==> src/rtl/multi_timer_core_if.sv <==
// Register-write bus from the peripheral bus-interface block into the timer core.
// The bus block drives one shared data word plus per-register write strobes.
interface multi_timer_core_if #(
    parameter int NUM_CH = 2,
    parameter int WIDTH  = 32
);
    localparam int CH_BITS = (NUM_CH > 1) ? $clog2(NUM_CH) : 1;

    logic [CH_BITS-1:0] sel;
    logic [WIDTH-1:0]   wrData;
    logic               countWe;
    logic               compareWe;
    logic               ctrlWe;
    logic               statusClr;

    modport master (
        output sel, wrData, countWe, compareWe, ctrlWe, statusClr
    );

    modport slave (
        input  sel, wrData, countWe, compareWe, ctrlWe, statusClr
    );
endinterface

==> src/rtl/multi_timer_core.sv <==
// Purpose: NUM_CH independent compare-match counters/timers with sticky flags and one combined irq.
// Latency: register writes and counting act on the clock edge; irq follows its flag by one edge.
// Backpressure: none; every write strobe is accepted on the edge it is presented.
module multi_timer_core #(
    parameter int NUM_CH = 2,
    parameter int WIDTH  = 32
) (
    input  logic                    clk,
    input  logic                    reset,
    multi_timer_core_if.slave       bus,
    output logic [NUM_CH*WIDTH-1:0] count,
    output logic [NUM_CH*WIDTH-1:0] compare,
    output logic [NUM_CH*3-1:0]     ctrl,
    output logic [NUM_CH-1:0]       status,
    output logic                    irq
);
    localparam int CH_BITS = (NUM_CH > 1) ? $clog2(NUM_CH) : 1;

    logic [NUM_CH-1:0] irq_src;

    for (genvar i = 0; i < NUM_CH; i++) begin : g_ch
        logic [WIDTH-1:0] cnt_q;
        logic [WIDTH-1:0] cmp_q;
        logic [2:0]       ctl_q;   // {irqEn, oneShot, en}
        logic             st_q;
        logic             hit;
        logic             load;
        logic             match;

        // Out-of-range select values never equal any channel index, so they write nothing.
        assign hit   = (bus.sel == CH_BITS'(i));
        assign load  = bus.countWe && hit;
        assign match = ctl_q[0] && !load && (cnt_q == cmp_q);

        always_ff @(posedge clk or negedge reset) begin
            if (!reset) begin
                cnt_q <= '0;
                cmp_q <= '1;
                ctl_q <= '0;
                st_q  <= 1'b0;
            end else begin
                if (load) begin
                    cnt_q <= bus.wrData;
                end else if (match) begin
                    if (!ctl_q[1]) cnt_q <= '0;
                end else if (ctl_q[0]) begin
                    cnt_q <= cnt_q + WIDTH'(1);
                end

                if (match && ctl_q[1]) ctl_q[0] <= 1'b0;
                // A software ctrl write lands after the one-shot clear so the written value wins.
                if (bus.ctrlWe && hit) ctl_q <= bus.wrData[2:0];
                if (bus.compareWe && hit) cmp_q <= bus.wrData;

                if (bus.statusClr && bus.wrData[i]) st_q <= 1'b0;
                if (match) st_q <= 1'b1;
            end
        end

        assign count[i*WIDTH +: WIDTH]   = cnt_q;
        assign compare[i*WIDTH +: WIDTH] = cmp_q;
        assign ctrl[i*3 +: 3]            = ctl_q;
        assign status[i]                 = st_q;
        assign irq_src[i]                = st_q & ctl_q[2];
    end

    always_ff @(posedge clk or negedge reset) begin
        if (!reset) irq <= 1'b0;
        else        irq <= |irq_src;
    end
endmodule

==> src/flat_wrapper.sv <==
// flat-port wrapper written by rule: the top's interface ports become plain ports
module multi_timer_core_flat 
#(
    parameter int NUM_CH = 2,
    parameter int WIDTH  = 32
)
  (clk, reset, count, compare, ctrl, status, irq, bus_sel, bus_wrData, bus_countWe, bus_compareWe, bus_ctrlWe, bus_statusClr);
  multi_timer_core_if #(.NUM_CH(NUM_CH), .WIDTH(WIDTH)) bus_i ();
  input  logic clk;
  input  logic reset;
  output logic [NUM_CH*WIDTH-1:0] count;
  output logic [NUM_CH*WIDTH-1:0] compare;
  output logic [NUM_CH*3-1:0] ctrl;
  output logic [NUM_CH-1:0] status;
  output logic irq;
  input wire logic [$bits(bus_i.sel)-1:0] bus_sel;
  input wire logic [$bits(bus_i.wrData)-1:0] bus_wrData;
  input wire logic [$bits(bus_i.countWe)-1:0] bus_countWe;
  input wire logic [$bits(bus_i.compareWe)-1:0] bus_compareWe;
  input wire logic [$bits(bus_i.ctrlWe)-1:0] bus_ctrlWe;
  input wire logic [$bits(bus_i.statusClr)-1:0] bus_statusClr;
  assign bus_i.sel = bus_sel;
  assign bus_i.wrData = bus_wrData;
  assign bus_i.countWe = bus_countWe;
  assign bus_i.compareWe = bus_compareWe;
  assign bus_i.ctrlWe = bus_ctrlWe;
  assign bus_i.statusClr = bus_statusClr;
  multi_timer_core #(.NUM_CH(NUM_CH), .WIDTH(WIDTH)) u_core (.clk(clk), .reset(reset), .bus(bus_i), .count(count), .compare(compare), .ctrl(ctrl), .status(status), .irq(irq));
endmodule
==> config.mk <==
export PLATFORM = ihp-sg13g2
export DESIGN_NAME = multi_timer_core_flat
export DESIGN_NICKNAME = d
export VERILOG_FILES = /design/src/rtl/multi_timer_core_if.sv /design/src/rtl/multi_timer_core.sv /design/src/flat_wrapper.sv
export SDC_FILE = /design/constraint.sdc
export NUM_CORES = 1
export LEC_CHECK = 0
export ABC_CLOCK_PERIOD_IN_PS = 2000
export BUFFER_PORTS_ARGS = -buffer_cell sg13g2_buf_4
export CORE_MARGIN = 35
export CORE_UTILIZATION = 30
export DETAILED_ROUTE_END_ITERATION = 16
export GPL_TIMING_DRIVEN = 0
export PLACE_DENSITY = 0.56
export SLEW_MARGIN = 5
export SYNTH_ARGS = -nofsm -noshare
export SYNTH_HDL_FRONTEND = slang
export SYNTH_SLANG_ARGS = --single-unit
export TNS_END_PERCENT = 100
==> constraint.sdc <==
create_clock -name clk -period 2 [get_ports clk]
set_clock_uncertainty 0.1 [all_clocks]
set_input_delay 0.2 -clock clk [delete_from_list [all_inputs] [get_ports clk]]
set_output_delay 0.2 -clock clk [all_outputs]
set_load 0.05 [all_outputs]
==> out/qor.csv, run 1 <==
metric;value;unit
DP HPWL;45400;um
DR vias;9457;
H-tree levels;5;
share of cells above drive strength 1;0.238;
fmax;0.506;GHz
DRC;0;
ys flop type;dfrbpq_1;
Rows;58;
R2R setup slack;0.02;ns
Sequential cell area;0.00674;mm^2
WL Metal4;3940;um
max_slew headroom;0.809;
Final Setup Violations;0;
fillers;3081;
top-count cell post-synth;dfrbpq_1;
Vias per Instance;6.61;
combinational share of power;0.248;
Critical Path Fanout Max;8;
Synth Cell Area;0.0152;mm^2
#FFs+latches synth;137;
R2R Path Start;u_core.g_ch[1].cnt_q[19];
Final #Nets;1462;
Post-Syn Nets;1075;
worst min-delay path startpoint;bus_wrData[4];
WL final;56400;um
Metal3 wire len;26000;um
wl on Metal2;26400;um
Yosys top cell by area;dfrbpq_1;
Mean Syn Cell Area;14.6;um^2
clock power share;0.325;
Boundary Pins;176;
maximum vdd drop;9.57;mV
Hold Crit Class;input port to flop;
synth top area cells;dfrbpq_1 44%, o21ai_1 7.4%, nand2_1 5.8%, xnor2_1 5.5%, inv_1 4.1%;
overall power;10.6;mW
internal power;7.54;mW
synth cell count leaders;137 x dfrbpq_1, 123 x o21ai_1, 121 x nand2_1;
CTS Buf Count;49;
GRT Residual Overflow;0;
global placer's final weighted congestion;0.539;
total negative slack;0;ns
Ys Warns;1;
Port Buffers;167;
vias in the first global route;8899;
Min-Delay Path Depth;2;
Global Route Usage Sum;0.0821;
post-route insts no fill;1430;
Clock Path Buffers;3;
die height;295;um
WHS;0.0335;ns
Final min period;1.98;ns
Startpoint Class;flop;
Synth top area share;0.443;
largest net degree at the start of global routing;17;
Worst R2R End;u_core.g_ch[1].cnt_q[19];
critical path endpoint category;flop;
Routed wire per std cell;39.5;um
Antenna Violating Nets Remaining;0;
Final Max Slew Viols;0;
dpl cell area;0.0181;mm^2
worst setup path class;flop to flop;
Initial Utilization;0.308;
P_sw;3.02;mW
Post-Syn Instances;1036;
unrepaired setup endpoints after global routing;true;
Critical Path RT;2.14;ns
first-pass GRT wire length;76600;um
design area;0.0211;mm^2
max-fanout violation count;1;
sw frac;0.286;
actual slew at the worst max-slew pin;0.478;ns
Pleak;1900;nW
Final Hold Viols;0;
area of the multi-input gates;0.00704;mm^2
part of the power in registers;0.427;
DR pass1 iterations;5;
Worst EP arrival;2.11;ns
MaxCap Viol Count;0;
core area;0.0493;mm^2
Diodes inserted;0;
synth-to-layout area growth;39.2;%
CTS tree;built;
sequential area share after synthesis;0.443;
Sink Count;137;
R2R cell count;12;
Die X;295;um
DP Cell Count;1279;
status;finished with violations;
initial antenna violation count;0;
Yosys cell types;31;
tap cells;0;
worst-skew pair later-pin latency;0.37;ns
Starting DRT DRC Count;797;
failing checks;max-fanout violations;
hold path endpoint;u_core.g_ch[0].cmp_q[4];
pwr/cell area;500;mW/mm^2
Final period util;0.988;
die area;0.0869;mm^2
Reg clk slew, reported paths;0.02;ns
CTS root buffer;buf_8;
[final cells by class]
| type | instances | area share |
|---|---|---|
| plain buffers | 90 | 0.0469 |
| clock buffers | 49 | 0.0712 |
| inverters | 115 | 0.0298 |
| repair buffers | 341 | 0.197 |
| flip-flops and latches | 137 | 0.319 |
| clock inverters | 9 | 0.00232 |
| multi-input cells | 689 | 0.333 |
[worst max-delay path by stage]
stage,to,cells past startpoint,startpoint
CTS,u_core.g_ch[0].cnt_q[24],12,u_core.g_ch[0].cnt_q[23]
global placement,u_core.g_ch[0].cnt_q[16],9,u_core.g_ch[0].cnt_q[11]
detailed placement,u_core.g_ch[0].cnt_q[16],12,u_core.g_ch[0].cnt_q[11]
floorplan,u_core.g_ch[1].cnt_q[23],12,u_core.g_ch[1].cnt_q[3]
global route,u_core.g_ch[1].cnt_q[19],12,u_core.g_ch[1].cnt_q[19]
finish,u_core.g_ch[1].cnt_q[19],12,u_core.g_ch[1].cnt_q[19]
[power by group through the flow]
stage	Clock, mW	Combinational, mW	Sequential, mW
finish	3.43	2.62	4.51
floorplan	0	1.07	4.80
detailed placement	0	2.47	4.53
global placement	0	2.41	4.53
global route	3.58	2.79	4.55
CTS	3.44	2.54	4.50
[per-stage QoR]
| step | util | setup WS [ns] |
|---|---|---|
| floorplan | - | 0.0725 |
| global placement | 0.357 | -0.309 |
| detailed placement | 0.368 | -0.659 |
| CTS | 0.417 | 0.00616 |
| global route | 0.429 | -0.0751 |
| finish | 0.429 | 0.0239 |
[worst max-delay path, stage by stage, from the launching register on]
cell,delay (ns)
dfrbpq_1,0.19
buf_8,0.09
xnor2_1,0.18
nor4_2,0.20
nand4_1,0.14
buf_2,0.13
nor4_2,0.13
buf_4,0.16
nor2_2,0.04
buf_4,0.08
buf_2,0.13
a221oi_1,0.17
a221oi_1,0.08
[cell families (layout without fill, tap and decap cells)]
logic type,count (synthesis),count (layout),share of synthesized area
simple gates,354,354,0.206
compound gates,271,271,0.185
buf+inv,210,604,0.104
flops,137,137,0.443
xor+xnor,58,58,0.0555
mux,6,6,0.00718
[repair_timing]
| item | CTS | global route |
|---|---|---|
| pin swaps | 13 | 45 |
| gates resized for setup | 37 | 61 |
| hold endpoints to repair | 96 | 0 |
| cloned | 0 | 0 |
| hold buffers | 27 | 0 |
| setup buffers | 35 | 39 |
| endpoints found under the setup margin | 65 | 57 |
[sequential cells by signal (all words and copies together) (netlist names)]
| signal | count |
|---|---|
| u_core.g_ch.ctl_q | 6 |
| u_core.irq | 1 |
| u_core.g_ch.st_q | 2 |
| u_core.g_ch.cnt_q | 64 |
| u_core.g_ch.cmp_q | 64 |
[layer usage]
| layer | track usage | vias to the layer above | share of wire |
|---|---|---|---|
| Metal3 | 0.138 | 553 | 0.46 |
| Metal1 | - | 4462 | - |
| Metal4 | 0.00369 | 8 | 0.070 |
| Metal5 | 0 | - | 0.00087 |
| Metal2 | 0.193 | 4434 | 0.47 |
[layout by cell type (no fill, tap or decap), drive strengths merged, types with 9 or more instances in the layout]
master | synthesis | routed
a21o | 12 | 12
a21oi | 49 | 49
a221oi | 39 | 39
a22oi | 48 | 48
and2 | 18 | 18
and4 | 9 | 9
buf | 95 | 453
dfrbpq | 137 | 137
dlygate4sd3 | 0 | 27
inv | 115 | 124
nand2 | 121 | 121
nand2b | 10 | 10
nand3 | 29 | 29
nand4 | 23 | 23
nor2 | 51 | 51
nor2b | 13 | 13
nor3 | 27 | 27
nor4 | 29 | 29
o21ai | 123 | 123
or2 | 15 | 15
xnor2 | 57 | 57
Note: power is estimated with default switching activity, not from simulation.
==> inputs of run 2 (changes only) <==
- ABC_CLOCK_PERIOD_IN_PS: 2000 -> 2250
- CORE_MARGIN: 35 -> 20
- clock period: 2 -> 2.25 ns (I/O delays scaled with it)
==> out/qor.csv, run 2 (same netlist as run 1, synthesis figures left out) <==
metric;value;unit;change
total negative slack;0;ns;unchanged
vias in the first global route;8832;;was 8899
Hold Crit Class;input port to flop;;unchanged
Rows;58;;unchanged
Routed wire per std cell;37.9;um;was 39.5 um
synth-to-layout area growth;34.0;%;was 39.2%
WL final;52200;um;was 56400 um
die height;265;um;was 295 um
core area;0.0493;mm^2;unchanged
Starting DRT DRC Count;657;;was 797
global placer's final weighted congestion;0.520;;was 0.539
Final Setup Violations;0;;unchanged
DP Cell Count;1278;;was 1279
failing checks;max-fanout violations;;unchanged
maximum vdd drop;7.67;mV;was 9.57 mV
Antenna Violating Nets Remaining;0;;unchanged
status;finished with violations;;unchanged
Die X;265;um;was 295 um
Critical Path RT;2.39;ns;was 2.14 ns
H-tree levels;5;;unchanged
largest net degree at the start of global routing;17;;unchanged
post-route insts no fill;1377;;was 1430
Final #Nets;1409;;was 1462
worst-skew pair later-pin latency;0.37;ns;about the same
critical path endpoint category;flop;;unchanged
Startpoint Class;flop;;unchanged
tap cells;0;;unchanged
DR vias;9199;;was 9457
Vias per Instance;6.68;;was 6.61
Diodes inserted;0;;unchanged
Critical Path Fanout Max;8;;unchanged
Initial Utilization;0.308;;unchanged
Worst EP arrival;2.32;ns;was 2.11 ns
post-route worst setup slack;0.0725;ns;was 0.0239 ns
Reg clk slew, reported paths;0.03;ns;was 0.02 ns
Final Max Slew Viols;0;;unchanged
first-pass GRT wire length;73400;um;was 76600 um
commonest non-fill, non-tap cell in the layout;buf_4;;unchanged
die area;0.0701;mm^2;was 0.0869 mm^2
Final Hold Viols;0;;unchanged
overall power;9.25;mW;was 10.6 mW
Final period util;0.968;;was 0.988
GRT Residual Overflow;0;;unchanged
worst setup path class;flop to flop;;unchanged
fmax;0.459;GHz;was 0.506 GHz
Clock Path Buffers;3;;unchanged
max-fanout violation count;1;;unchanged
WHS;0.0403;ns;was 0.0335 ns
max_slew headroom;0.801;;was 0.809
Top Registers;u_core.g_ch.cmp_q: 64 flops, u_core.g_ch.cnt_q: 64 flops, u_core.g_ch.ctl_q: 6 flops;;unchanged
Sink Count;137;;unchanged
MaxCap Viol Count;0;;unchanged
pre-CTS setup slack;-0.466;ns;was -0.659 ns
Final min period;2.18;ns;was 1.98 ns
DRC;0;;unchanged
actual slew at the worst max-slew pin;0.499;ns;was 0.478 ns
Global Route Usage Sum;0.0962;;was 0.0821
DP HPWL;42200;um;was 45400 um
DR pass1 iterations;4;;was 5
most frequent cells in the layout;188 x buf_4, 135 x dfrbpq_1, 129 x buf_1;;was 199 x buf_4, 157 x buf_1, 123 x o21ai_1
Boundary Pins;176;;unchanged
Pleak;1940;nW;was 1900 nW
CTS root buffer;buf_8;;unchanged
pwr/cell area;455;mW/mm^2;was 500 mW/mm^2
initial antenna violation count;0;;unchanged
Port Buffers;167;;unchanged
CTS tree;built;;unchanged
CTS Buf Count;49;;unchanged
share of cells above drive strength 1;0.208;;was 0.238
==> run 2: cell count changes in the layout (fill, tap and decap cells not counted), moves of 3 or more <==
cell and delta:
nor4_1 +10, buf_8 -10, buf_1 -28, dfrbpq_2 -15, dfrbpq_1 +15, buf_4 -11, nor4_2 -10, buf_2 -3
==> run 2: what timing repair did <==
item	CTS	global route
endpoints found under the setup margin	51	52
endpoints found under the hold margin	76	0
setup buffers	7	9
gates resized for setup	10	15
hold buffers	26	0
gates cloned	0	0
pin swaps	6	7
==> run 2: metal layers <==
| layer | wire length, um | vias to the layer above | share of wire | track usage |
|---|---|---|---|---|
| Metal3 | 23400 | 477 | 0.45 | 0.155 |
| Metal1 | - | 4345 | - | - |
| Metal2 | 25300 | 4365 | 0.49 | 0.234 |
| Metal5 | 60 | - | 0.0012 | 0 |
| Metal4 | 3380 | 12 | 0.065 | 0.00439 |
==> run 2: worst paths after layout <==
kind	from	end	slack, ns	cells past startpoint
max	u_core.g_ch[1].cnt_q[3]	u_core.g_ch[1].cnt_q[23]	0.07	10
min	bus_wrData[12]	u_core.g_ch[1].cmp_q[12]	0.04	2
max reg2reg	u_core.g_ch[1].cnt_q[3]	u_core.g_ch[1].cnt_q[23]	0.07	10
min reg2reg	u_core.g_ch[0].cmp_q[5]	u_core.g_ch[0].cmp_q[5]	0.21	2
max in group asynchronous	reset	u_core.g_ch[1].cmp_q[27]	1.11	5
min in group asynchronous	reset	u_core.g_ch[0].cnt_q[16]	0.09	2
==> run 2: worst max-delay path, stage by stage (launching register included) <==
cell and delay [ns]:
dfrbpq_1 0.18, buf_4 0.09, buf_2 0.12, and4_1 0.17
buf_2 0.10, nand4_1 0.25, nor4_1 0.49, and2_1 0.23
a221oi_1 0.12, o21ai_1 0.13, o21ai_1 0.06
==> run 2: cell type report <==
class / count / area, um^2
fillers: 3085 / 28900
inverters: 115 / 630
plain buffers: 94 / 951
clock buffers: 49 / 1500
flip-flops and latches: 137 / 6720
clock inverters: 9 / 49.0
repair buffers: 284 / 3560
multi-input cells: 689 / 6910
==> run 2: stage by stage <==
stage / area, um^2 / utilization
after global routing: 20300 / 0.413
after floorplan: 15200 / -
after global placement: 17600 / 0.357
after detailed placement: 18100 / 0.368
final: 20300 / 0.413
after CTS: 20200 / 0.411
==> run 2: power breakdown <==
part           internal [mW]  total (mW)  switching [mW]
Sequential              3.73        4.00           0.269
Combinational          0.790        2.20            1.41
Clock                   2.12        3.05           0.934
Total                   6.64        9.25            2.61
==> inputs of run 3 (changes only) <==
- ABC_CLOCK_PERIOD_IN_PS: 2250 -> 1910
- CORE_UTILIZATION: 30 -> 35
- PLACE_DENSITY: 0.56 -> unset
- clock period: 2.25 -> 1.91 ns (I/O delays scaled with it)
==> out/qor.csv, run 3 (same netlist as run 1, synthesis figures left out) <==
metric;value;unit;change
status;finished with violations;;unchanged
failing checks;max-fanout violations;;unchanged
Reg clk slew, reported paths;0.03;ns;about the same
design area;0.0211;mm^2;was 0.0203 mm^2
Diodes inserted;0;;unchanged
Startpoint Class;flop;;unchanged
CTS root buffer;buf_8;;unchanged
post-route insts no fill;1413;;was 1377
H-tree levels;5;;unchanged
Post-Route Utilization;0.499;;was 0.413
max_slew headroom;0.831;;was 0.801
tap cells;0;;unchanged
Antenna Violating Nets Remaining;0;;unchanged
Initial Utilization;0.357;;was 0.308
DR vias;9409;;was 9199
dpl cell area;0.0181;mm^2;about the same
Clock Path Buffers;3;;unchanged
most frequent cells in the layout;201 x buf_4, 142 x buf_1, 125 x dfrbpq_1;;was 188 x buf_4, 135 x dfrbpq_1, 129 x buf_1
Final #Nets;1444;;was 1409
Port Buffers;167;;unchanged
worst path cell trace;xnor2_1, nor4_2, nand4_1, buf_1, nor4_1, buf_2, nor2_2, buf_8, buf_4, a21oi_1, nor2_1;;was buf_4, buf_2, and4_1, buf_2, nand4_1, nor4_1, and2_1, a221oi_1, o21ai_1, o21ai_1
Final Max Slew Viols;0;;unchanged
Sink Count;137;;unchanged
synth-to-layout area growth;39.4;%;was 34.0%
CTS Buf Count;49;;unchanged
total negative slack;0;ns;unchanged
vias in the first global route;8987;;was 8832
CTS tree;built;;unchanged
die area;0.0616;mm^2;was 0.0701 mm^2
global placer's final weighted congestion;0.566;;was 0.520
DRC;0;;unchanged
Pleak;1490;nW;was 1940 nW
overall power;11.0;mW;was 9.25 mW
share of cells above drive strength 1;0.241;;was 0.208
worst-skew pair later-pin latency;0.37;ns;about the same
WHS;0.0238;ns;was 0.0403 ns
Die X;248;um;was 265 um
Final Hold Viols;0;;unchanged
Boundary Pins;176;;unchanged
max-fanout violation count;1;;unchanged
Starting DRT DRC Count;715;;was 657
initial antenna violation count;0;;unchanged
pre-CTS setup slack;-0.734;ns;was -0.466 ns
DP Cell Count;1277;;was 1278
actual slew at the worst max-slew pin;0.425;ns;was 0.499 ns
pwr/cell area;522;mW/mm^2;was 455 mW/mm^2
worst setup path class;flop to flop;;unchanged
Global Route Usage Sum;0.109;;was 0.0962
largest net degree at the start of global routing;17;;unchanged
commonest non-fill, non-tap cell in the layout;buf_4;;unchanged
Worst EP arrival;2.04;ns;was 2.32 ns
Hold Crit Class;input port to flop;;unchanged
die height;248;um;was 265 um
Top Registers;u_core.g_ch.cmp_q: 64 flops, u_core.g_ch.cnt_q: 64 flops, u_core.g_ch.ctl_q: 6 flops;;unchanged
Worst path slowest cell;dfrbpq_2;;was nor4_1
Final min period;1.90;ns;was 2.18 ns
post-route worst setup slack;0.00867;ns;was 0.0725 ns
Critical Path Fanout Max;8;;unchanged
Vias per Instance;6.66;;was 6.68
MaxCap Viol Count;0;;unchanged
maximum vdd drop;19.9;mV;was 7.67 mV
critical path endpoint category;flop;;unchanged
Critical Path RT;2.05;ns;was 2.39 ns
unrepaired setup endpoints after global routing;true;;
Final Setup Violations;0;;unchanged
Final period util;0.995;;was 0.968
Rows;54;;was 58
WL final;51800;um;was 52200 um
DR pass1 iterations;5;;was 4
GRT Residual Overflow;0;;unchanged
core area;0.0424;mm^2;was 0.0493 mm^2
fmax;0.526;GHz;was 0.459 GHz
Routed wire per std cell;36.7;um;was 37.9 um
Critical Path Max Stage Delay;0.22;ns;was 0.49 ns
first-pass GRT wire length;73200;um;was 73400 um
DP HPWL;40800;um;was 42200 um
[run 3: cell types whose count changed in the layout (fill, tap and decap cells not counted), moves of 3 or more]
cell      delta
dfrbpq_2    +10
buf_4       +13
nor4_2      +11
nor4_1      -11
buf_1       +13
buf_2        -5
buf_8       +11
buf_16       +3
dfrbpq_1    -10
[run 3: final cells by class]
class | instances | area [um^2]
inverters | 115 | 633
clock buffers | 50 | 1510
multi-input cells | 689 | 7070
clock inverters | 9 | 49.0
flip-flops and latches | 137 | 6730
plain buffers | 86 | 991
fillers | 2458 | 21300
repair buffers | 327 | 4160
[run 3: final timing paths]
path / startpoint / endpoint / slack [ns] / cells past startpoint
min in group asynchronous: reset / u_core.g_ch[1].st_q / 0.30 / 3
max: u_core.g_ch[0].cnt_q[20] / u_core.g_ch[0].cnt_q[23] / 0.009 / 11
max in group asynchronous: reset / u_core.g_ch[0].cmp_q[23] / 0.76 / 5
max reg2reg: u_core.g_ch[0].cnt_q[20] / u_core.g_ch[0].cnt_q[23] / 0.009 / 11
min: bus_wrData[9] / u_core.g_ch[0].cmp_q[9] / 0.02 / 2
min reg2reg: u_core.g_ch[1].cmp_q[10] / u_core.g_ch[1].cmp_q[10] / 0.20 / 2
[run 3: worst max-delay path, delay by kind of cell (launching register included)]
kind                      cells  cell delay (ns)
AOI/OAI and AO/OA             1             0.10
xor gates and xnor gates      1             0.18
buffers and inverters         4             0.46
DFF                           1             0.22
and+or+nand+nor               5             0.71
[run 3: report_power, final]
group          switching, mW  internal [mW]  total [mW]
Clock                   1.10           2.50        3.60
Sequential             0.323           4.40        4.72
Combinational           1.70           1.01        2.71
[run 3: repair_timing]
item | 4_1_cts | 5_1_grt
gates cloned | 0 | 0
setup buffers | 39 | 25
pin swaps | 22 | 46
gates resized for setup | 62 | 47
endpoints found under the setup margin | 64 | 58
hold buffers | 27 | 0
endpoints found under the hold margin | 93 | 0
[run 3: routing by layer]
metal   routed length, um  up-vias  GRT usage  part of all wire
Metal1                  -     4410          -                 -
Metal2              24400     4377      0.265              0.47
Metal3              22800      595      0.173              0.44
Metal4               4410       27    0.00731             0.085
Metal5                212        -          0            0.0041
